This run uses the IHP SG13G2 PDK with a modified .lib file. The gates' delay, capacitance and power values were changed, so the results differ from those of the original IHP SG13G2. The other PDK files (.lef, .gds, wire RC) are unchanged.

===== config.mk =====
export PLATFORM = ihp-sg13g2
export DESIGN_NAME = bubble_position_tracker
export DESIGN_NICKNAME = d
export VERILOG_FILES = /design/src/rtl/bubble_position_tracker_pkg.sv /design/src/rtl/bubble_position_tracker_edge_sync.sv /design/src/rtl/bubble_position_tracker.sv
export SDC_FILE = /design/constraint.sdc
export NUM_CORES = 1
export LEC_CHECK = 0
export ABC_AREA = 1
export BUFFER_PORTS_ARGS = -buffer_cell sg13g2_buf_2
export CAP_MARGIN = 20
export CORE_UTILIZATION = 57
export CTS_CLUSTER_SIZE = 7
export DETAILED_ROUTE_END_ITERATION = 12
export GPL_TIMING_DRIVEN = 0
export LIB_FILES = /design/modified/sg13g2_stdcell_typ_1p20V_25C.lib
export PLACE_DENSITY_LB_ADDON = 0.1
export SLEW_MARGIN = 30
export SYNTH_ARGS = -nofsm -noshare
export SYNTH_HDL_FRONTEND = slang
export SYNTH_SLANG_ARGS = --single-unit
export TNS_END_PERCENT = 5

===== constraint.sdc =====
create_clock -name master_clock -period 3.75 [get_ports master_clock]
set_clock_uncertainty 0.1 [all_clocks]
set_input_delay 0.5625 -clock master_clock [delete_from_list [all_inputs] [get_ports master_clock]]
set_output_delay 0.5625 -clock master_clock [all_outputs]
set_load 0.05 [all_outputs]

===== src/rtl/bubble_position_tracker_pkg.sv =====
// rtl/bubble_position_tracker_pkg.sv - shared types and constants for the bubble position tracker
//
// Purpose:
//   Holds the items shared by the tracker top and its edge-detect helper:
//   - the fetch FSM state encoding
//   - the default minor-loop length and position width
//   - the read address width rule: one page_select bit above the position bits
// Ports: none (package).

package bubble_position_tracker_pkg;

  // Bubble positions per minor loop on the MB14506-driven device.
  localparam int unsigned LOOP_LENGTH_DEFAULT = 2053;

  // Position/page register width. 2^12 = 4096 covers 0..2052.
  localparam int unsigned POS_WIDTH_DEFAULT = 12;

  // Width of one word returned by the page buffer.
  localparam int unsigned DATA_WIDTH_DEFAULT = 1;

  // Fetch FSM: idle until a data-output-clock edge, then hold the request
  // until the page buffer acknowledges it.
  typedef enum logic {
    ST_IDLE  = 1'b0,
    ST_FETCH = 1'b1
  } fetch_state_t;

  // The read address is {page_select, position}, so it is one bit wider
  // than the position.
  function automatic int unsigned addr_width(input int unsigned pos_width);
    return pos_width + 1;
  endfunction

endpackage


===== src/rtl/bubble_position_tracker_edge_sync.sv =====
// rtl/bubble_position_tracker_edge_sync.sv - one-stage input register with rising-edge detect
//
// Purpose:
//   Registers one timing-generator output once, so that glitches from the
//   generator's combinational decode never reach the tracker logic. It also
//   flags a rising edge of the registered value.
// Ports:
//   master_clock  in   system clock; all logic on its rising edge
//   reset         in   synchronous, active-high; clears both history stages
//   sig           in   raw timing-generator signal
//   level         out  registered copy of sig (one cycle of latency)
//   rise          out  level is 1 this cycle and was 0 the cycle before

module bubble_position_tracker_edge_sync
  import bubble_position_tracker_pkg::*;
(
  input  logic master_clock,
  input  logic reset,
  input  logic sig,
  output logic level,
  output logic rise
);

  logic sig_q;
  logic sig_prev_q;

  always_ff @(posedge master_clock) begin
    if (reset) begin
      sig_q      <= 1'b0;
      sig_prev_q <= 1'b0;
    end else begin
      sig_q      <= sig;
      sig_prev_q <= sig_q;
    end
  end

  assign level = sig_q;
  assign rise  = sig_q & ~sig_prev_q;

endmodule


===== src/rtl/bubble_position_tracker.sv =====
// rtl/bubble_position_tracker.sv - minor-loop position tracker and page-buffer fetch engine
//
// Purpose:
//   Sits downstream of the MB14506 timing generator model.
//   - Tracks the bubble position within a minor loop.
//   - Latches the bootloop page on position_latch.
//   - Issues one handshaked page-buffer read per data-output-clock edge.
// Ports:
//   master_clock              in   48 MHz system clock
//   reset                     in   synchronous, active-high reset
//   position_change           in   rise = bubble advanced one position
//   position_latch            in   rise = capture current position as page
//   page_select               in   1 = bootloop page space
//   bubble_access             in   high while the coils run
//   bubble_data_output_clock  in   rise = fetch request
//   read_ack                  in   page buffer accepts; read_data valid now
//   read_data                 in   page buffer data
//   current_position          out  tracked position, 0..LOOP_LENGTH-1
//   latched_page              out  position captured at last latch edge
//   page_valid                out  a page has been latched since reset
//   read_request              out  fetch pending
//   read_address              out  {page_select, position}, held during fetch
//   data_out                  out  last fetched word
//   data_valid                out  one-cycle pulse when data_out updates
//   overrun                   out  sticky; trigger arrived during a fetch

module bubble_position_tracker
  import bubble_position_tracker_pkg::*;
#(
  parameter int unsigned LOOP_LENGTH = LOOP_LENGTH_DEFAULT,
  parameter int unsigned POS_WIDTH   = POS_WIDTH_DEFAULT,
  parameter int unsigned DATA_WIDTH  = DATA_WIDTH_DEFAULT
) (
  input  logic                             master_clock,
  input  logic                             reset,
  input  logic                             position_change,
  input  logic                             position_latch,
  input  logic                             page_select,
  input  logic                             bubble_access,
  input  logic                             bubble_data_output_clock,
  input  logic                             read_ack,
  input  logic [DATA_WIDTH-1:0]            read_data,
  output logic [POS_WIDTH-1:0]             current_position,
  output logic [POS_WIDTH-1:0]             latched_page,
  output logic                             page_valid,
  output logic                             read_request,
  output logic [addr_width(POS_WIDTH)-1:0] read_address,
  output logic [DATA_WIDTH-1:0]            data_out,
  output logic                             data_valid,
  output logic                             overrun
);

  localparam logic [POS_WIDTH-1:0] LAST_POS = POS_WIDTH'(LOOP_LENGTH - 1);

  // Registered timing inputs
  logic pc_level,   pc_rise;
  logic pl_level,   pl_rise;
  logic ps_level,   ps_rise;
  logic ba_level,   ba_rise;
  logic dclk_level, dclk_rise;

  bubble_position_tracker_edge_sync u_sync_position_change (
    .master_clock (master_clock),
    .reset        (reset),
    .sig          (position_change),
    .level        (pc_level),
    .rise         (pc_rise)
  );

  bubble_position_tracker_edge_sync u_sync_position_latch (
    .master_clock (master_clock),
    .reset        (reset),
    .sig          (position_latch),
    .level        (pl_level),
    .rise         (pl_rise)
  );

  bubble_position_tracker_edge_sync u_sync_page_select (
    .master_clock (master_clock),
    .reset        (reset),
    .sig          (page_select),
    .level        (ps_level),
    .rise         (ps_rise)
  );

  bubble_position_tracker_edge_sync u_sync_bubble_access (
    .master_clock (master_clock),
    .reset        (reset),
    .sig          (bubble_access),
    .level        (ba_level),
    .rise         (ba_rise)
  );

  bubble_position_tracker_edge_sync u_sync_data_clock (
    .master_clock (master_clock),
    .reset        (reset),
    .sig          (bubble_data_output_clock),
    .level        (dclk_level),
    .rise         (dclk_rise)
  );

  // Only page_select and bubble_access are used as levels; the other three
  // are used as edges. The leftovers are collected here on purpose.
  logic unused_sync_outputs;
  assign unused_sync_outputs = pc_level ^ pl_level ^ ps_rise ^ ba_rise ^ dclk_level;

  // Position counter

  logic                 advance;
  logic [POS_WIDTH-1:0] pos_q;
  logic [POS_WIDTH-1:0] pos_next;

  // Coil motion only counts while the coils are driven. The position is
  // held, not cleared, across a stop and restart.
  assign advance = pc_rise & ba_level;

  always_comb begin
    pos_next = pos_q;
    if (advance) begin
      if (pos_q == LAST_POS) begin
        pos_next = '0;
      end else begin
        pos_next = pos_q + POS_WIDTH'(1);
      end
    end
  end

  always_ff @(posedge master_clock) begin
    if (reset) begin
      pos_q <= '0;
    end else begin
      pos_q <= pos_next;
    end
  end

  assign current_position = pos_q;

  // Page latch

  logic [POS_WIDTH-1:0] page_q;
  logic                 page_valid_q;

  // The latch captures pos_q, which is the value before any increment in
  // the same cycle.
  always_ff @(posedge master_clock) begin
    if (reset) begin
      page_q       <= '0;
      page_valid_q <= 1'b0;
    end else if (pl_rise) begin
      page_q       <= pos_q;
      page_valid_q <= 1'b1;
    end
  end

  assign latched_page = page_q;
  assign page_valid   = page_valid_q;

  // Fetch FSM

  fetch_state_t                     state_q;
  logic                             trigger;
  logic                             req_q;
  logic [addr_width(POS_WIDTH)-1:0] addr_q;
  logic [DATA_WIDTH-1:0]            data_q;
  logic                             data_valid_q;
  logic                             overrun_q;

  assign trigger = dclk_rise & ba_level;

  always_ff @(posedge master_clock) begin
    if (reset) begin
      state_q      <= ST_IDLE;
      req_q        <= 1'b0;
      addr_q       <= '0;
      data_q       <= '0;
      data_valid_q <= 1'b0;
      overrun_q    <= 1'b0;
    end else begin
      data_valid_q <= 1'b0;
      case (state_q)
        ST_IDLE: begin
          // The address uses the position after this cycle's increment, so a
          // data clock that coincides with an advance fetches the new bubble.
          if (trigger) begin
            state_q <= ST_FETCH;
            req_q   <= 1'b1;
            addr_q  <= {ps_level, pos_next};
          end
        end
        ST_FETCH: begin
          // A second trigger only flags the overrun. The pending address is
          // kept, and a drop of bubble_access does not abort the fetch.
          if (trigger) begin
            overrun_q <= 1'b1;
          end
          if (read_ack) begin
            state_q      <= ST_IDLE;
            req_q        <= 1'b0;
            data_q       <= read_data;
            data_valid_q <= 1'b1;
          end
        end
        default: begin
          state_q <= ST_IDLE;
          req_q   <= 1'b0;
        end
      endcase
    end
  end

  // The request is gated by reset so that it drops during the reset cycle.
  // The page buffer must never see a request from a fetch that is being
  // cancelled.
  assign read_request = req_q & ~reset;
  assign read_address = addr_q;
  assign data_out     = data_q;
  assign data_valid   = data_valid_q;
  assign overrun      = overrun_q;

endmodule


===== ihp-sg13g2_excerpts/config.mk =====
# From ihp-sg13g2/config.mk (excerpt)
# A value set with ?= is a default, which the design's own settings replace.
export DONT_USE_CELLS += \
sg13g2_lgcp_1 \
sg13g2_sighold \
sg13g2_slgcp_1 \
sg13g2_dfrbp_2
export IO_PLACER_V ?= Metal2
export IO_PLACER_H ?= Metal3
export MIN_ROUTING_LAYER    ?= Metal2
export MAX_ROUTING_LAYER    ?= Metal5

===== ihp-sg13g2_excerpts/tech.lef =====
# From ihp-sg13g2/lef/sg13g2_tech.lef (excerpt)
LAYER Metal2
  TYPE ROUTING ;
  DIRECTION VERTICAL ;
  PITCH 0.48 ;
  WIDTH 0.20 ;
END Metal2
LAYER Metal3
  TYPE ROUTING ;
  DIRECTION HORIZONTAL ;
  PITCH 0.42 ;
  WIDTH 0.20 ;
END Metal3
LAYER Metal4
  TYPE ROUTING ;
  DIRECTION VERTICAL ;
  PITCH 0.48 ;
  WIDTH 0.20 ;
END Metal4
LAYER Metal5
  TYPE ROUTING ;
  DIRECTION HORIZONTAL ;
  PITCH 0.42 ;
  WIDTH 0.20 ;
END Metal5
# From ihp-sg13g2/lef/sg13g2_stdcell.lef (excerpt)
SITE CoreSite
  CLASS CORE ;
  SIZE 0.48 BY 3.78 ;
END CoreSite

===== ihp-sg13g2_excerpts/setRC.tcl =====
# From ihp-sg13g2/setRC.tcl (excerpt)
# kohm/um and pF/um, for estimates until the routed wires are extracted.
set_layer_rc -layer Metal2 -resistance 2.53519E-03 -capacitance 1.69121E-04
set_layer_rc -layer Metal3 -resistance 1.54329E-03 -capacitance 1.82832E-04
set_layer_rc -layer Metal4 -resistance 6.31424E-04 -capacitance 1.66454E-04
set_layer_rc -layer Metal5 -resistance 6.84051E-04 -capacitance 8.57431E-05
set_wire_rc -signal -resistance 2.07259E-03 -capacitance 1.73072E-04
set_wire_rc -clock -resistance 2.48603E-03 -capacitance 1.44812E-04

===== ihp-sg13g2_excerpts/modified/cells.lib =====
/* modified .lib: these are not the original PDK's values */
/* Excerpt of the modified library that the flow read. Cells: for some kinds of gate, the type with
   the most instances after synthesis of the first run. It also covers part of the worst setup path
   after layout of the first run. Some of that path's arcs have their delay table, with only the
   index points near the path's slews and loads. Further tables are examples, with their first few
   index points only. Other cells, attributes and tables are omitted. */
/* /design/modified/sg13g2_stdcell_typ_1p20V_25C.lib (modified) */
library (sg13g2_stdcell_typ_1p20V_25C) {
  delay_model : table_lookup;
  capacitive_load_unit (1,pf);
  leakage_power_unit : "1pW";
  time_unit : "1ns";
  voltage_unit : "1V";
  nom_voltage : 1.2;
  power_lut_template (POWER_7x7ds1) {
    variable_1 : input_transition_time;
    variable_2 : total_output_net_capacitance;
  }
  lu_table_template (TIMING_DELAY_7x7ds1) {
    variable_1 : input_net_transition;
    variable_2 : total_output_net_capacitance;
  }
  power_lut_template (passive_POWER_7x1ds1) {
    variable_1 : input_transition_time;
  }
  cell (sg13g2_a21oi_1) {
    area : 9.072;
    cell_leakage_power : 241.546;
    pin (Y) {
      direction : "output";
      function : "!((A1*A2)+B1)";
      max_capacitance : 0.3;
      timing () {
        related_pin : "A1";
        timing_sense : negative_unate;
        timing_type : combinational;
        cell_rise (TIMING_DELAY_7x7ds1) {
          index_1 ("0.0186, 0.0966");
          index_2 ("0.001, 0.0234");
          values ( \
            "0.0572304, 0.218018", \
            "0.0886303, 0.257618" \
          );
        }
      }
      internal_power () {
        related_pin : "B1";
        rise_power (POWER_7x7ds1) {
          index_1 ("0.0186, 0.0966, 0.174");
          index_2 ("0.001, 0.0234");
          values ( \
            "0.00277802, 0.0033323", \
            "0.00270439, 0.00302401", \
            "0.00289515, 0.00292918" \
          );
        }
      }
    }
    pin (A1) {
      direction : "input";
      capacitance : 0.00301392;
      rise_capacitance : 0.00298592;
      fall_capacitance : 0.00304192;
    }
    pin (A2) {
      direction : "input";
      capacitance : 0.00304949;
      rise_capacitance : 0.00309582;
      fall_capacitance : 0.00300316;
    }
    pin (B1) {
      direction : "input";
      capacitance : 0.00287829;
      rise_capacitance : 0.0029488;
      fall_capacitance : 0.00280779;
    }
  }
  cell (sg13g2_and3_1) {
    area : 12.7008;
    cell_leakage_power : 165.728;
    pin (X) {
      direction : "output";
      function : "(A*B*C)";
      max_capacitance : 0.3;
      timing () {
        related_pin : "A";
        timing_sense : positive_unate;
        timing_type : combinational;
        cell_rise (TIMING_DELAY_7x7ds1) {
          index_1 ("0.0186, 0.0966");
          index_2 ("0.001, 0.0234");
          values ( \
            "0.143841, 0.264813", \
            "0.19472, 0.316509" \
          );
        }
      }
    }
    pin (A) {
      direction : "input";
      capacitance : 0.00205393;
      rise_capacitance : 0.00204817;
      fall_capacitance : 0.00205969;
    }
    pin (B) {
      direction : "input";
      capacitance : 0.00203667;
      rise_capacitance : 0.00207079;
      fall_capacitance : 0.00200255;
    }
    pin (C) {
      direction : "input";
      capacitance : 0.00204321;
      rise_capacitance : 0.00208705;
      fall_capacitance : 0.00199936;
    }
  }
  cell (sg13g2_buf_1) {
    area : 7.2576;
    cell_leakage_power : 226.15;
    pin (X) {
      direction : "output";
      function : "A";
      max_capacitance : 0.3;
      timing () {
        related_pin : "A";
        timing_sense : positive_unate;
        timing_type : combinational;
        cell_rise (TIMING_DELAY_7x7ds1) {
          index_1 ("0.0186, 0.0966, 0.174");
          index_2 ("0.001, 0.0234");
          values ( \
            "0.0795214, 0.184504", \
            "0.132759, 0.238765", \
            "0.166061, 0.273246" \
          );
        }
      }
    }
    pin (A) {
      direction : "input";
      capacitance : 0.00233129;
      rise_capacitance : 0.00236151;
      fall_capacitance : 0.00230107;
    }
  }
  cell (sg13g2_dfrbpq_1) {
    area : 48.9888;
    cell_leakage_power : 617.724;
    pin (Q) {
      direction : "output";
      function : "IQ";
      max_capacitance : 0.3;
      timing () {
        related_pin : "CLK";
        timing_sense : non_unate;
        timing_type : rising_edge;
        cell_rise (TIMING_DELAY_7x7ds1) {
          index_1 ("0.0186, 0.0966, 0.174");
          index_2 ("0.001, 0.0234");
          values ( \
            "0.268857, 0.381076", \
            "0.333479, 0.446687", \
            "0.377629, 0.49063" \
          );
        }
      }
    }
    pin (CLK) {
      direction : "input";
      capacitance : 0.0026035;
      rise_capacitance : 0.00279119;
      fall_capacitance : 0.00238453;
      internal_power () {
        rise_power (passive_POWER_7x1ds1) {
          index_1 ("0.0186, 0.0966, 0.174");
          values ( \
            "0.0100526, 0.00970106, 0.00972508" \
          );
        }
      }
    }
    pin (D) {
      direction : "input";
      capacitance : 0.00133444;
      rise_capacitance : 0.00132496;
      fall_capacitance : 0.00134394;
    }
    pin (RESET_B) {
      direction : "input";
      capacitance : 0.00478146;
      rise_capacitance : 0.00479079;
      fall_capacitance : 0.00477368;
    }
    ff (IQ,IQN) {
      clear : "RESET_B'";
      clocked_on : "CLK";
      next_state : "D";
    }
  }
  cell (sg13g2_inv_1) {
    area : 5.4432;
    cell_leakage_power : 133.567;
    pin (Y) {
      direction : "output";
      function : "!(A)";
      max_capacitance : 0.3;
      timing () {
        related_pin : "A";
        timing_sense : negative_unate;
        timing_type : combinational;
        cell_fall (TIMING_DELAY_7x7ds1) {
          index_1 ("0.0966, 0.174, 0.3294");
          index_2 ("0.001, 0.0234");
          values ( \
            "0.0444463, 0.131992", \
            "0.0564556, 0.170122", \
            "0.0716443, 0.227181" \
          );
        }
      }
    }
    pin (A) {
      direction : "input";
      capacitance : 0.00272408;
      rise_capacitance : 0.00277324;
      fall_capacitance : 0.00267492;
    }
  }
  cell (sg13g2_inv_2) {
    area : 7.2576;
    pin (Y) {
      direction : "output";
      function : "!(A)";
      max_capacitance : 0.6;
      timing () {
        related_pin : "A";
        timing_sense : negative_unate;
        timing_type : combinational;
        cell_rise (TIMING_DELAY_7x7ds1) {
          index_1 ("0.0186, 0.0966");
          index_2 ("0.001, 0.0468");
          values ( \
            "0.0200276, 0.0944184", \
            "0.0377031, 0.141922" \
          );
        }
      }
    }
    pin (A) {
      direction : "input";
      capacitance : 0.00539114;
      rise_capacitance : 0.00548758;
      fall_capacitance : 0.00529468;
    }
  }
  cell (sg13g2_nand2_2) {
    area : 10.8864;
    cell_leakage_power : 203.956;
    pin (Y) {
      direction : "output";
      function : "!(A*B)";
      max_capacitance : 0.6;
      timing () {
        related_pin : "A";
        timing_sense : negative_unate;
        timing_type : combinational;
        cell_fall (TIMING_DELAY_7x7ds1) {
          index_1 ("0.0966, 0.174, 0.3294, 0.6408");
          index_2 ("0.001, 0.0468");
          values ( \
            "0.0914887, 0.319384", \
            "0.113664, 0.386985", \
            "0.143511, 0.493344", \
            "0.186761, 0.651854" \
          );
        }
      }
      timing () {
        related_pin : "B";
        timing_sense : negative_unate;
        timing_type : combinational;
        cell_fall (TIMING_DELAY_7x7ds1) {
          index_1 ("0.0186, 0.0966");
          index_2 ("0.001, 0.0468, 0.078");
          values ( \
            "0.0630548, 0.250388, 0.375393", \
            "0.107828, 0.319888, 0.446239" \
          );
        }
      }
    }
    pin (A) {
      direction : "input";
      capacitance : 0.00475288;
      rise_capacitance : 0.00483159;
      fall_capacitance : 0.00467418;
    }
    pin (B) {
      direction : "input";
      capacitance : 0.00485616;
      rise_capacitance : 0.00505946;
      fall_capacitance : 0.00465286;
    }
  }
  cell (sg13g2_nand3_1) {
    area : 9.072;
    pin (Y) {
      direction : "output";
      function : "!(A*B*C)";
      max_capacitance : 0.3;
      timing () {
        related_pin : "A";
        timing_sense : negative_unate;
        timing_type : combinational;
        cell_fall (TIMING_DELAY_7x7ds1) {
          index_1 ("0.174, 0.3294, 0.6408");
          index_2 ("0.001, 0.0234");
          values ( \
            "0.16099, 0.474379", \
            "0.203314, 0.585069", \
            "0.264794, 0.755175" \
          );
        }
      }
    }
    pin (A) {
      direction : "input";
      capacitance : 0.0024478;
      rise_capacitance : 0.00247838;
      fall_capacitance : 0.00241723;
    }
    pin (B) {
      direction : "input";
      capacitance : 0.00255807;
      rise_capacitance : 0.00264767;
      fall_capacitance : 0.00246846;
    }
    pin (C) {
      direction : "input";
      capacitance : 0.00253229;
      rise_capacitance : 0.00263521;
      fall_capacitance : 0.00242938;
    }
  }
  cell (sg13g2_nor2_1) {
    area : 7.2576;
    cell_leakage_power : 97.8497;
    pin (Y) {
      direction : "output";
      function : "!(A+B)";
      max_capacitance : 0.3;
    }
    pin (A) {
      direction : "input";
      capacitance : 0.00212848;
      rise_capacitance : 0.00210853;
      fall_capacitance : 0.00214843;
    }
    pin (B) {
      direction : "input";
      capacitance : 0.00204334;
      rise_capacitance : 0.00209494;
      fall_capacitance : 0.00199174;
    }
  }
  cell (sg13g2_nor2_2) {
    area : 10.8864;
    pin (Y) {
      direction : "output";
      function : "!(A+B)";
      max_capacitance : 0.3;
      timing () {
        related_pin : "B";
        timing_sense : negative_unate;
        timing_type : combinational;
        cell_rise (TIMING_DELAY_7x7ds1) {
          index_1 ("0.0186, 0.0966");
          index_2 ("0.001, 0.0234");
          values ( \
            "0.0447277, 0.143017", \
            "0.0742823, 0.191868" \
          );
        }
      }
    }
    pin (A) {
      direction : "input";
      capacitance : 0.00406232;
      rise_capacitance : 0.00403032;
      fall_capacitance : 0.00409433;
    }
    pin (B) {
      direction : "input";
      capacitance : 0.00392302;
      rise_capacitance : 0.00402578;
      fall_capacitance : 0.00382026;
    }
  }
  cell (sg13g2_o21ai_1) {
    area : 9.072;
    cell_leakage_power : 306.469;
    pin (Y) {
      direction : "output";
      function : "!((A1+A2)*B1)";
      max_capacitance : 0.3;
      timing () {
        related_pin : "A1";
        timing_sense : negative_unate;
        timing_type : combinational;
        cell_rise (TIMING_DELAY_7x7ds1) {
          index_1 ("0.0186, 0.0966, 0.174");
          index_2 ("0.001, 0.0234");
          values ( \
            "0.0728572, 0.243753", \
            "0.10393, 0.279075", \
            "0.124134, 0.309304" \
          );
        }
      }
      internal_power () {
        related_pin : "B1";
        rise_power (POWER_7x7ds1) {
          index_1 ("0.0186, 0.0966, 0.174");
          index_2 ("0.001, 0.0234, 0.039");
          values ( \
            "0.00201958, 0.00263202, 0.00262293", \
            "0.00183669, 0.00235055, 0.00239703", \
            "0.00201351, 0.00217805, 0.00234066" \
          );
        }
      }
    }
    pin (A1) {
      direction : "input";
      capacitance : 0.0034727;
      rise_capacitance : 0.00356811;
      fall_capacitance : 0.00337729;
    }
    pin (A2) {
      direction : "input";
      capacitance : 0.00344082;
      rise_capacitance : 0.00363337;
      fall_capacitance : 0.00324827;
    }
    pin (B1) {
      direction : "input";
      capacitance : 0.00330592;
      rise_capacitance : 0.00339861;
      fall_capacitance : 0.00321323;
    }
  }
  cell (sg13g2_or2_2) {
    area : 10.8864;
    cell_leakage_power : 336.238;
    pin (X) {
      direction : "output";
      function : "(A+B)";
      max_capacitance : 0.6;
      timing () {
        related_pin : "A";
        timing_sense : positive_unate;
        timing_type : combinational;
        cell_rise (TIMING_DELAY_7x7ds1) {
          index_1 ("0.0186, 0.0966");
          index_2 ("0.001, 0.0468, 0.078");
          values ( \
            "0.0739009, 0.153388, 0.201844", \
            "0.120015, 0.200355, 0.248792" \
          );
        }
      }
    }
    pin (A) {
      direction : "input";
      capacitance : 0.00216136;
      rise_capacitance : 0.00215105;
      fall_capacitance : 0.00217168;
    }
    pin (B) {
      direction : "input";
      capacitance : 0.00200959;
      rise_capacitance : 0.00205571;
      fall_capacitance : 0.00196347;
    }
  }
  cell (sg13g2_tiehi) {
    area : 7.2576;
    cell_leakage_power : 123.1;
    pin (L_HI) {
      direction : "output";
      function : "1";
    }
  }
  cell (sg13g2_xnor2_1) {
    area : 14.5152;
    cell_leakage_power : 358.371;
    pin (Y) {
      direction : "output";
      function : "!(A^B)";
      max_capacitance : 0.3;
      timing () {
        related_pin : "A";
        timing_sense : non_unate;
        timing_type : combinational;
        cell_rise (TIMING_DELAY_7x7ds1) {
          index_1 ("0.0186, 0.0966, 0.174");
          index_2 ("0.001, 0.0234, 0.039");
          values ( \
            "0.0663632, 0.227426, 0.337143", \
            "0.0999641, 0.266671, 0.376832", \
            "0.120838, 0.300568, 0.41168" \
          );
        }
      }
    }
    pin (A) {
      direction : "input";
      capacitance : 0.00528448;
      rise_capacitance : 0.00531568;
      fall_capacitance : 0.00525328;
    }
    pin (B) {
      direction : "input";
      capacitance : 0.00478301;
      rise_capacitance : 0.00480303;
      fall_capacitance : 0.00476299;
    }
  }
}

The following results are with the modified .lib, not the original.
# Yosys cells after proc, flatten, opt, wreduce, memory -nomap -nowiden
# Index checks and enable logic that the tools add are counted.
totals:
  word_cells: 46
  in_bits: 9
  out_inout_bits: 42
  ram_bits: 0
  regBits: 51
  n_memories: 0
  mem_bits_ro: 0
  latchBits: 0
classes:
  magnitude_cmp: 0
  multipliers: 0
  muxes: 9
  addsub: 1
  bitwise: 11
  shifts: 0
  n_eq_ne: 3
  n_reduce_logical: 5
  div: 0
ops:
  columns: ["operator", "count"]
  rows:
  - ["$mux W12", 2]
  - ["$add A12 B1 Y12 const B", 1]
  - ["$eq A12 B12 Y1 const B", 1]
  - ["$reduce_and A2 Y1", 4]
  - ["$and A1 B1 Y1", 6]
  - ["$mux W1", 5]
  - ["$not A1 Y1", 5]
  - ["$ne A2 B2 Y1 const B", 2]
  - ["$pmux W1 S2", 2]
  - ["$reduce_or A2 Y1", 1]

# Depth between registers and ports, before layout
# Gate-level depths: netlist of the first run.
depth:
  ltp_word: 5
  mapped_depth: 10
  ltp_nobuf: 10

# Modules after synthesis
# From an unflattened synthesis of the first run, not the netlist that was laid out.
unflattened:
  hier_cells: 231
  hier_area_um2: 4187.6
modules_own_cells:
  columns: ["module", "n_inst", "seq_area_each_um2", "cells_each", "area_each_um2"]
  rows:
  - ["bubble_position_tracker", 1, 2106.5, 191, 3407.4]
  - ["bubble_position_tracker_edge_sync", 5, 98.0, 8, 156.0]

# Worst setup path before layout of the first run
# No wires, ideal clock.
synth_timing:
  path_type: "reg-to-reg"
  start: "reg pos_q[1], in the netlist current_position[1]"
  end: "reg pos_q[11], in the netlist current_position[11]"
  setup_time_ns: 0.218
  slack_ns: 1.168
  n_path_buf: 0
  path_stages_with_launch: 11
  required_time_ns: 3.432
  arrival_ns: 2.264
  period_less_slack_ns: 2.582
  cell_sequence: "dfrbpq_1 > inv_1 > nor4_2 > nand3_1 > nor4_2 > nand2_2 > nor4_2 > nor2_1 > inv_2 > nand2_2 > nor2_2"
synth_between:
  elab_chain_cells: 3
  elab_cells_between_ends: 4
  cone_classes: "1 x add/sub; 1 x eq/ne; 2 x mux"
synth_rtl:
  columns: ["element", "line_no", "text"]
  rows:
  - ["start, declared", "bubble_position_tracker.sv:110", "logic [POS_WIDTH-1:0] pos_q;"]
  - ["start signal, assigned", "bubble_position_tracker.sv:132", "pos_q <= pos_next;"]
  - ["$add A12 B1 Y12 / $eq A12 B12 Y1 (equally long branches)", "bubble_position_tracker.sv:123, bubble_position_tracker.sv:120", null]
  - ["$mux W12 *", "bubble_position_tracker.sv:120", "if (pos_q == LAST_POS) begin"]
  - ["$mux W12 *", "bubble_position_tracker.sv:119", "if (advance) begin"]
# Mark *: on every way between the ends. The rest lies on a longest branch, timed or not.
# A chain may end at the register's enable or synchronous reset.

# Worst setup path in the final report of the first run
# Ends and elaborated chain as after synthesis.

# Use of the excerpt's cells after synthesis of the first run
synth_cell_usage:
  columns: ["cell_type", "count", "area_um2"]
  rows:
  - ["dfrbpq_1", 51, 2498.4]
  - ["a21oi_1", 32, 290.3]
  - ["o21ai_1", 26, 235.9]
  - ["nor2_1", 24, 174.2]
  - ["inv_1", 21, 114.3]
  - ["buf_1", 9, 65.3]
  - ["xnor2_1", 7, 101.6]
  - ["nand2_2", 3, 32.7]
  - ["or2_2", 2, 21.8]
  - ["nand3_1", 2, 18.1]
  - ["and3_1", 1, 12.7]
  - ["nor2_2", 1, 10.9]
  - ["inv_2", 1, 7.3]
  - ["tiehi", 1, 7.3]
  - ["other types (10)", 24, 279.4]
  - ["all cells", 205, 3870.1]

# Worst setup path after layout of the first run, arc by arc
# Loads are pin plus wire capacitance. Wire resistance can move a delay away from a plain table lookup.
layout_path_start:
  path_type: "reg-to-reg"
  launch_clock_arrival_ns: 0.3964
layout_path_arcs:
  columns: ["cell_type", "arc", "edges", "wire_delay_in_ns", "input_slew_ns", "load_cap_pF", "arc_delay_ns", "out_arrival_ns"]
  rows:
  - ["dfrbpq_1", "CLK -> Q", "rise -> rise", 0.0000, 0.0804, 0.0180, 0.4056, 0.8020]
  - ["inv_1", "A -> Y", "rise -> fall", 0.0001, 0.1389, 0.0128, 0.1046, 0.9068]
  - ["nor4_2", "B -> Y", "fall -> rise", 0.0001, 0.0772, 0.0155, 0.3066, 1.2135]
  - ["nand3_1", "A -> Y", "rise -> fall", 0.0002, 0.2780, 0.0160, 0.4295, 1.6432]
  - ["nor4_2", "D -> Y", "fall -> rise", 0.0002, 0.3598, 0.0155, 0.3405, 1.9839]
  - ["nand2_2", "A -> Y", "rise -> fall", 0.0001, 0.3164, 0.0145, 0.2424, 2.2264]
  - ["nor4_2", "D -> Y", "fall -> rise", 0.0002, 0.1837, 0.0098, 0.2328, 2.4594]
  - ["nor2_1", "B -> Y", "rise -> fall", 0.0001, 0.2263, 0.0079, 0.1354, 2.5948]
  - ["inv_2", "A -> Y", "fall -> rise", 0.0001, 0.0956, 0.0094, 0.0565, 2.6514]
  - ["nand2_2", "B -> Y", "rise -> fall", 0.0000, 0.0438, 0.0046, 0.0927, 2.7442]
  - ["nor2_2", "B -> Y", "fall -> rise", 0.0000, 0.0882, 0.0018, 0.0754, 2.8196]
layout_path_end:
  arrival_ns: 2.8196
  required_time_ns: 3.8315
  slack_ns: 1.0119

The following results are with the modified .lib, not the original.
==> summary.md, run 1 <==
| Metric | Value |
|---|---|
| Status | finished, final reports clean |
| # DRC | 0 |
| Leakage power | 239.3 nW |
| H-tree Lvls | 3 |
| Clock share of power | 20.2% |
| Sequential-to-total area share from yosys stat | 64.56% |
| Fillers | roughly 290 |
| First-pass GRT wire length | between 10 and 15 mm |
| DIE AREA | between 10,000 and 15,000 sq um |
| CTS tree | done |
| Cell count after synthesis | between 200 and 250 |
| Final Cycle Share | 73.02% |
| Fin crit period | 2738 ps |
| Final Wtd Congestion | 0.4731 |
| Vias | roughly 1,600 |
| Area of the multi-input gates | around 1200 sq um |
| Count leader, synth | dfrbpq_1 |
| Metal4 WL | ~230 um |
| Largest net degree at the start of global routing | 9 |
| CTS Hold Bufs | 0 |
| Vias/cell | 5.012 |
| Mapped Area | ~3900 sq um |
| Die height | ~120 um |
| Synthesized area per cell | approximately 19 sq um |
| Drt total wl | a little over 7 mm |
| Chip width | approximately 120 um |
| Metal3 wire len | roughly 3.0 mm |
| Vias in the first global route | approximately 1,700 |
| Synth cell count leaders | 51 x dfrbpq_1, 32 x a21oi_1, 26 x o21ai_1, 24 x nor2_1, 21 x inv_1 |
| Seq. cell area | roughly 2500 sq um |
| Max-fanout violation count | 0 |
| Final setup fails | 0 |
| Initial Util | roughly three fifths |
| First drt pass iteration count | 4 |
| Synth top area share | between 60% and 70% |
| Grt total ovfl | 0 |
| Clk Latency, worst-skew pair | roughly 400 ps |
| Post-placement cell count | 313 |
| HP Class | primary input to register |
| Worst hold stages | 2 |
| P_sw | about 160 uW |
| Max cap viols | 0 |
| Overall routing resource usage | under 10% |
| Area Growth Syn to Fin | 26.68% |
| IO Port Bufs | 50 |
| Hold Fails Final Rpt | 0 |
| Boundary Pins | 51 |
| Worst path required time | 3830 ps |
| Syn. warnings | 1 |
| P_int | 778.5 uW |
| Fmax | about 370 MHz |
| CTS root buffer | buf_4 |
| Pwr Density | 192.0 nW/um^2 |
| Combinational power share | under 10% |
| Flop pwr share | between 70 and 80% |
| Yosys reg bits | 51 |
| Cell depth of the worst flop-to-flop path | 10 |
| Setup Buffers After CTS | 0 |
| Max VDD drop | between 0.001 and 0.0015 V |
| Clk sinks | between 50 and 60 |
| Post-synth top area cell | dfrbpq_1 |
| Dominant cells by area after synthesis | dfrbpq_1 65%, a21oi_1 7.5%, o21ai_1 6.1% |
| Post-CTS Resized | 0 |
| Initial antenna violation count | 0 |
| Setup crit end kind | register |
| Top FF cell, synth | dfrbpq_1 |
| Final max-slew violation count | 0 |
| TAP cells | 0 |
| Max-slew headroom | 85.65% |
| Share of layout cells above drive strength 1 | between 20 and 25% |
| RSZ-0062 raised after global routing | no |
| Setup crit start kind | register |
| Netlist cell types | 24 |
| CTS buffer count | 9 |
| HPWL Detailed | around 5.7 mm |
| Site Rows | 21 |
| Max Root-Sink Buffers | 2 |
| Net Sw Frac | about 17% |
| Post-Route Setup TNS | 0 ps |
| WL Metal2 | just under 4 mm |
| Core area | ~6500 sq um |
| Nets | around 330 |
| DRT iter0 DRCs | 57 |
| Crit path max fanout | 4 |
| Ant diodes | 0 |
| Routed Antenna Nets | 0 |
| Setup Crit Path Kind | register to register |
| Reg clk slew, reported paths | roughly 80 ps |
| Worst-margin pin slew | ~360 ps |
| CP Data Arrival Time | around 2800 ps |
| Drt wl/cell | ~22 um |
| Max reg flops | 13 |
| Final cell count without fillers | 327 |
==> worst max-delay path: stages (launching register included) <==
cell and delay [ps]:
dfrbpq_1 410, inv_1 100, nor4_2 310, nand3_1 430
nor4_2 340, nand2_2 240, nor4_2 230, nor2_1 140
inv_2 60, nand2_2 90, nor2_2 80
==> logic make-up after synthesis <==
family	synth area share, %
AO/OA/AOI/OAI	13.92
flip-flops	64.56
AND/OR/NAND/NOR	13.22
buffers and inverters	5.485
other	0.1875
XOR/XNOR	2.625
==> final timing paths <==
check | slack, ps | from | to
hold / removal | 300 | position_latch | u_sync_position_latch.level
setup reg to reg | 1010 | current_position[1] | current_position[11]
setup / recovery | 1010 | current_position[1] | current_position[11]
hold reg to reg | 360 | u_sync_page_select.level | read_address[12]
==> placed cells by master, fill, tap and decap left out <==
cell type / netlist / layout
nor2b_2: 1 / 1
buf_4: 1 / 10
nand2_2: 3 / 3
nor3_1: 1 / 1
nand3b_1: 2 / 2
nor2b_1: 9 / 9
nor4_1: 3 / 3
a21oi_1: 32 / 32
inv_4: 1 / 1
nor2_2: 1 / 1
nor2_1: 24 / 24
a21o_1: 1 / 1
inv_1: 21 / 26
nor4_2: 3 / 3
nand2_1: 2 / 2
or2_2: 2 / 2
inv_2: 1 / 1
dfrbpq_1: 51 / 51
and3_1: 1 / 1
tiehi: 1 / 51
buf_1: 9 / 17
xnor2_1: 7 / 7
o21ai_1: 26 / 26
buf_2: 0 / 50
nand3_1: 2 / 2
==> routing by layer <==
metal | share of wire (%) | up-vias | global-route usage (%)
Metal1 | - | 912 | -
Metal2 | 54 | 676 | 19.15
Metal4 | 3.2 | 4 | 0
Metal3 | 42 | 47 | 11.41
Metal5 | 0.24 | - | 0
==> power groups by stage <==
| stage | Sequential (mW) | Combinational [mW] | Clock [mW] |
|---|---|---|---|
| after floorplan | 0.721 | 0.0231 | 0 |
| after global placement | 0.700 | 0.0612 | 0 |
| after detailed placement | 0.701 | 0.0639 | 0 |
| after CTS | 0.686 | 0.0642 | 0.196 |
| after global routing | 0.685 | 0.0710 | 0.218 |
| final | 0.686 | 0.0650 | 0.190 |
==> stage by stage <==
stage / setup WS [ps] / cell area (sq um) / hold WS [ps] / util (%) / total power [mW]
6_report: 1012 / 4903 / 295.1 / 75.24 / 0.9414
5_1_grt: 754.1 / 4903 / 249.2 / 75.24 / 0.9742
4_1_cts: 1023 / 4903 / 280.4 / 75.24 / 0.9464
3_5_place_dp: 1113 / 4745 / 333.3 / 72.82 / 0.7651
3_3_place_gp: 1112 / 4687 / 313.2 / 71.93 / 0.7616
2_1_floorplan: 1168 / 4233 / 300.0 / - / 0.7443
==> layout make-up <==
type	instances	area share, %
Inverter	23	2.702
Tie cell	51	7.550
Multi-Input combinational cell	120	23.50
Buffer	10	1.628
Clock inverter	5	0.5551
Clock buffer	9	2.665
Sequential cell	51	50.96
Timing Repair Buffer	58	10.44
Power figures use the tool's default switching activity.
==> inputs of run 2 (changes only) <==
Settings changed: CORE_UTILIZATION 57 to 53.
Clock period 3.75 ns to 2.7 ns, I/O delays scaled along.
The following results are with the modified .lib, not the original.
==> run 2 against run 1 <==
  * Die area grew 5.3%
  * Critical endpoint unchanged
  * Design area grew 0.37%
  * Setup slack lost 870 ps
  * Largest cell class unchanged
  * Maximum frequency grew 6.8%
==> summary.md, run 2 (same netlist as run 1, synthesis figures left out) <==
| Metric | Value |
|---|---|
| Die height | around 120 um |
| CTS Hold Bufs | 0 |
| Final cell count without fillers | roughly 330 |
| Worst path required time | ~2800 ps |
| TAP cells | 0 |
| HP Class | primary input to register |
| IO Port Bufs | 50 |
| Clk sinks | 51 |
| Post-placement cell count | about 310 |
| Final setup fails | 0 |
| Setup Crit Path Kind | register to register |
| Core area | slightly above 7000 sq um |
| Hold Fails Final Rpt | 0 |
| Fin crit period | 2563 ps |
| Max-fanout violation count | 0 |
| Worst-margin pin slew | 357.6 ps |
| Final Cycle Share | a little over nine tenths |
| Seq. cell area | approximately 2500 sq um |
| Max reg flops | 13 |
| Final Wtd Congestion | about 0.47 |
| Max Root-Sink Buffers | 2 |
| Hold_ws | 136.0 ps |
| DIE AREA | 14,510 sq um |
| CP Data Arrival Time | approximately 2700 ps |
| Boundary Pins | 51 |
| Max VDD drop | 0.001934 V |
| Grt total ovfl | 0 |
| Final max-slew violation count | 0 |
| Max-slew headroom | between 80 and 90% |
| Vias/cell | around 5 |
| Site Rows | 22 |
| Leakage power | approximately 300 nW |
| First-pass GRT wire length | 10.45 mm |
| Vias in the first global route | roughly 1,700 |
| Drt total wl | between 6 and 7 mm |
| First drt pass iteration count | 4 |
| Ant diodes | 0 |
| Status | finished, final reports clean |
| Chip width | between 100 and 150 um |
| Clk Latency, worst-skew pair | about 400 ps |
| HPWL Detailed | approximately 5.4 mm |
| Fillers | approximately 360 |
| CTS tree | done |
| # DRC | 0 |
| Area of the multi-input gates | roughly 1200 sq um |
| Initial antenna violation count | 0 |
| RSZ-0062 raised after global routing | yes |
| Design Power | between 1 and 1.5 mW |
| Crit path max fanout | 4 |
| Initial Util | a little over half |
| Reg clk slew, reported paths | 70 ps |
| Setup crit end kind | register |
| CTS root buffer | buf_4 |
| Share of layout cells above drive strength 1 | 22.49% |
| Fmax | ~400 MHz |
| CTS buffer count | 9 |
| Most frequent cells in the layout | 51 x tiehi, 50 x buf_2, 49 x dfrbpq_1 |
| Largest net degree at the start of global routing | 9 |
| Routed Antenna Nets | 0 |
| H-tree Lvls | 3 |
| Nets | 335 |
| Pwr Density | roughly 270 nW/um^2 |
| Vias | about 1,600 |
| Setup crit start kind | register |
| Drt wl/cell | between 20 and 25 um |
| DRT iter0 DRCs | 46 |
| Max cap viols | 0 |
| Overall routing resource usage | about 6.7% |
| Most common cell after layout, fill and taps aside | tiehi |
| Area Growth Syn to Fin | 27.14% |
run 2: metrics by stage:
| stage | setup slack (ps) | area, sq um | setup TNS, ps | util [%] |
|---|---|---|---|---|
| after CTS | 40.60 | 4903 | 0 | 69.39 |
| final | 137.2 | 4921 | 0 | 69.65 |
| after detailed placement | 104.2 | 4745 | 0 | 67.15 |
| after global routing | -165.7 | 4921 | -542.5 | 69.65 |
| after global placement | 105.8 | 4687 | 0 | 66.33 |
| after floorplan | 118.1 | 4233 | 0 | - |
run 2: what timing repair did:
| item | CTS | global route |
|---|---|---|
| setup buffers | 0 | 2 |
| resized for setup | 0 | 2 |
| endpoints found under the setup margin | 0 | 6 |
run 2: worst paths after layout:
kind | from | to | slack (ps) | cells after the start
max | u_sync_position_change.level | current_position[11] | 140 | 10
min reg2reg | u_sync_position_latch.level | u_sync_position_latch.sig_prev_q | 350 | 2
min | position_latch | u_sync_position_latch.level | 140 | 2
max reg2reg | u_sync_position_change.level | current_position[11] | 140 | 10
run 2: critical path, stage by stage, from the launching register on:
cell,delay [ps]
dfrbpq_1,350
nand2_2,180
nor4_2,230
nand3_1,360
nor4_2,310
nand2_2,230
nor4_2,250
nor2_1,130
inv_2,60
nand2_2,90
nor2_2,80
run 2: final cells by class:
type / count / share of cell area, %
clock buffer: 9 / 2.655
tie: 51 / 7.522
multi-input combinational: 120 / 23.41
sequential: 51 / 50.85
timing repair buffer: 60 / 10.69
inverter: 23 / 2.692
clock inverter: 5 / 0.5531
buffer: 10 / 1.622
run 2: metal layers:
metal | GRT usage [%] | up-vias | wire length (um) | part of all wire (%)
Metal2 | 16.69 | 667 | 3466 | 52
Metal1 | - | 911 | - | -
Metal4 | 0 | 0 | 113 | 1.7
Metal3 | 10.81 | 21 | 3078 | 46
Metal5 | 0 | - | 0 | 0
run 2: report_power, final:
part	internal (mW)	switching (mW)	total, mW
logic	0.0249	0.0638	0.0888
clock network	0.111	0.150	0.262
registers	0.946	0.00769	0.954
total	1.08	0.222	1.30
==> inputs of run 3 (changes only) <==
Settings changed: CAP_MARGIN 20 to unset, PLACE_DENSITY set to 0.8, PLACE_DENSITY_LB_ADDON 0.1 to unset.
The following results are with the modified .lib, not the original.
==> run 3 against run 2 <==
  * Final cell count is 1.2% higher
  * Sequential power hardly changed
  * First-iteration DRC count is 57% higher
  * Core utilization is 0.44 points higher
  * Via count is 2.5% higher
  * Critical endpoint is now read_address[11]
  * Count of clock-buffer cells in the layout stayed put
  * Largest power group unchanged
  * Flip-flop and latch count stayed put
  * Die area stayed put
  * Critical path depth is 1 lower
  * Sequential share of layout area is 0.35 points lower
  * Highest routed layer unchanged
==> summary.md, run 3 (same netlist as run 1, synthesis figures left out) <==
| Metric | Value |
|---|---|
| Share of layout cells above drive strength 1 | 22.22% |
| Fmax | 370.8 MHz |
| Clk sinks | 51 |
| Pwr Density | about 260 nW/um^2 |
| Max Root-Sink Buffers | 2 |
| Max incr delay on CP | between 300 and 400 ps |
| TAP cells | 0 |
| CP Data Arrival Time | about 2800 ps |
| Worst path most repeated cell | nor4_2 |
| Post-Route Setup TNS | 0 ps |
| Drt wl/cell | 20.53 um |
| Cell depth of the worst flop-to-flop path | 9 |
| Initial Util | 54.78% |
| Final Cycle Share | 99.89% |
| Setup crit start kind | register |
| Area Growth Syn to Fin | 27.94% |
| Fillers | 364 |
| First drt pass iteration count | 4 |
| DRT iter0 DRCs | 72 |
| Leakage power | between 200 and 300 nW |
| Max cap viols | 0 |
| Boundary Pins | 51 |
| Setup Crit Path Kind | register to register |
| Hold wc startpoint | page_select |
| Max VDD drop | about 0.0017 V |
| Final cell count without fillers | 333 |
| IO Port Bufs | 50 |
| CTS root buffer | buf_4 |
| Most frequent cells in the layout | 51 x tiehi, 50 x dfrbpq_1, 50 x buf_2 |
| Vias/cell | ~4.9 |
| Max-fanout violation count | 0 |
| CP max stage cell | dfrbpq_2 |
| Final setup fails | 0 |
| Vias | roughly 1,600 |
| Reg clk slew, reported paths | about 80 ps |
| Worst-margin pin slew | roughly 330 ps |
| CTS tree | done |
| FF-to-FF Start | u_sync_bubble_access.level |
| Hold Path Sink | u_sync_page_select.level |
| HPWL Detailed | roughly 5.6 mm |
| Nets | between 300 and 400 |
| Ant diodes | 0 |
| Max reg flops | 13 |
| Post-placement cell count | roughly 310 |
| Largest net degree at the start of global routing | 9 |
| Core area | ~7000 sq um |
| Clk Latency, worst-skew pair | ~400 ps |
| H-tree Lvls | 3 |
| Crit path max fanout | 3 |
| Most common cell after layout, fill and taps aside | tiehi |
| RSZ-0062 raised after global routing | yes |
| # DRC | 0 |
| Worst path required time | roughly 2800 ps |
| Grt total ovfl | 0 |
| First-pass GRT wire length | 10.45 mm |
| CTS buffer count | 9 |
| DIE AREA | 14,510 sq um |
| Drt total wl | 6.835 mm |
| Status | finished, final reports clean |
| CTS Hold Bufs | 0 |
| Worst hold stages | 2 |
| Crit path cell chain | nand2_2, nor4_2, nand3_1, nor4_2, nand2_2, nor4_2, a21oi_1, a21oi_1, nor2b_2 |
| Chip width | 120.5 um |
| Overall routing resource usage | ~6.7% |
| Design Power | between 1 and 1.5 mW |
| Routed Antenna Nets | 0 |
| Fin crit period | around 2700 ps |
| Site Rows | 22 |
| R2r endpoint | read_address[11] |
| Final max-slew violation count | 0 |
| Vias in the first global route | roughly 1,700 |
| Setup crit end kind | register |
| Max-slew headroom | about 87% |
| HP Class | primary input to register |
| Reg2Reg Setup Slack | between 2 and 3 ps |
| Hold Fails Final Rpt | 0 |
| Initial antenna violation count | 0 |
| Final Wtd Congestion | roughly 0.47 |
| Die height | 120.5 um |
## run 3: cell count changes in the layout (fill, tap and decap cells not counted), sizes merged
cell  previous run  this run
buf             79        83
## run 3: worst max-delay path, delay by kind of cell, from the launching register on
kind	cells	cell delay, ps
flops	1	360
simple gates	7	1740
compound gates	2	320
## run 3: final cells by class
type / instances / area, sq um / share of cell area (%)
sequential: 51 / 2500 / 50.49
multi-input combinational: 120 / 1156 / 23.34
timing repair buffer: 64 / 555.2 / 11.21
tie: 51 / 370.1 / 7.475
inverter: 23 / 132.5 / 2.675
clock buffer: 9 / 130.6 / 2.638
buffer: 10 / 79.83 / 1.612
clock inverter: 5 / 27.22 / 0.5497
## run 3: worst max-delay path by stage
| stage | startpoint | endpoint | slack (ps) | cells past startpoint |
|---|---|---|---|---|
| 5_1_grt | u_sync_bubble_access.level | read_address[11] | -160 | 9 |
| 2_1_floorplan | current_position[1] | current_position[11] | 120 | 10 |
| 3_5_place_dp | u_sync_bubble_access.level | current_position[11] | 140 | 10 |
| 6_report | u_sync_bubble_access.level | read_address[11] | 3 | 9 |
| 4_1_cts | u_sync_bubble_access.level | current_position[11] | 30 | 10 |
| 3_3_place_gp | u_sync_bubble_access.level | read_address[11] | 140 | 9 |
## run 3: report_power, final
group,switching (mW),internal [mW]
combinational,0.0647,0.0252
clock,0.152,0.111
sequential,0.00777,0.946
total,0.224,1.08
## run 3: timing repair
item,in CTS,in global routing
resized for setup,0,2
setup endpoints to repair,0,6
setup buffers,0,6
## run 3: metrics by stage
stage	hold WS, ps	worst slack [ps]	cell area [sq um]	util [%]
final	132.5	2.901	4952	70.08
after global routing	91.87	-162.4	4952	70.08
after CTS	108.2	26.06	4903	69.39
after detailed placement	325.2	136.4	4745	67.15
after global placement	312.0	144.5	4687	66.33
after floorplan	300.0	118.1	4233	-
## run 3: layer usage
metal / GRT usage (%) / vias to the layer above / wire, um
Metal5: 0 / - / 0
Metal4: 0 / 0 / 82
Metal2: 17.88 / 701 / 3853
Metal1: - / 919 / -
Metal3: 9.882 / 19 / 2900
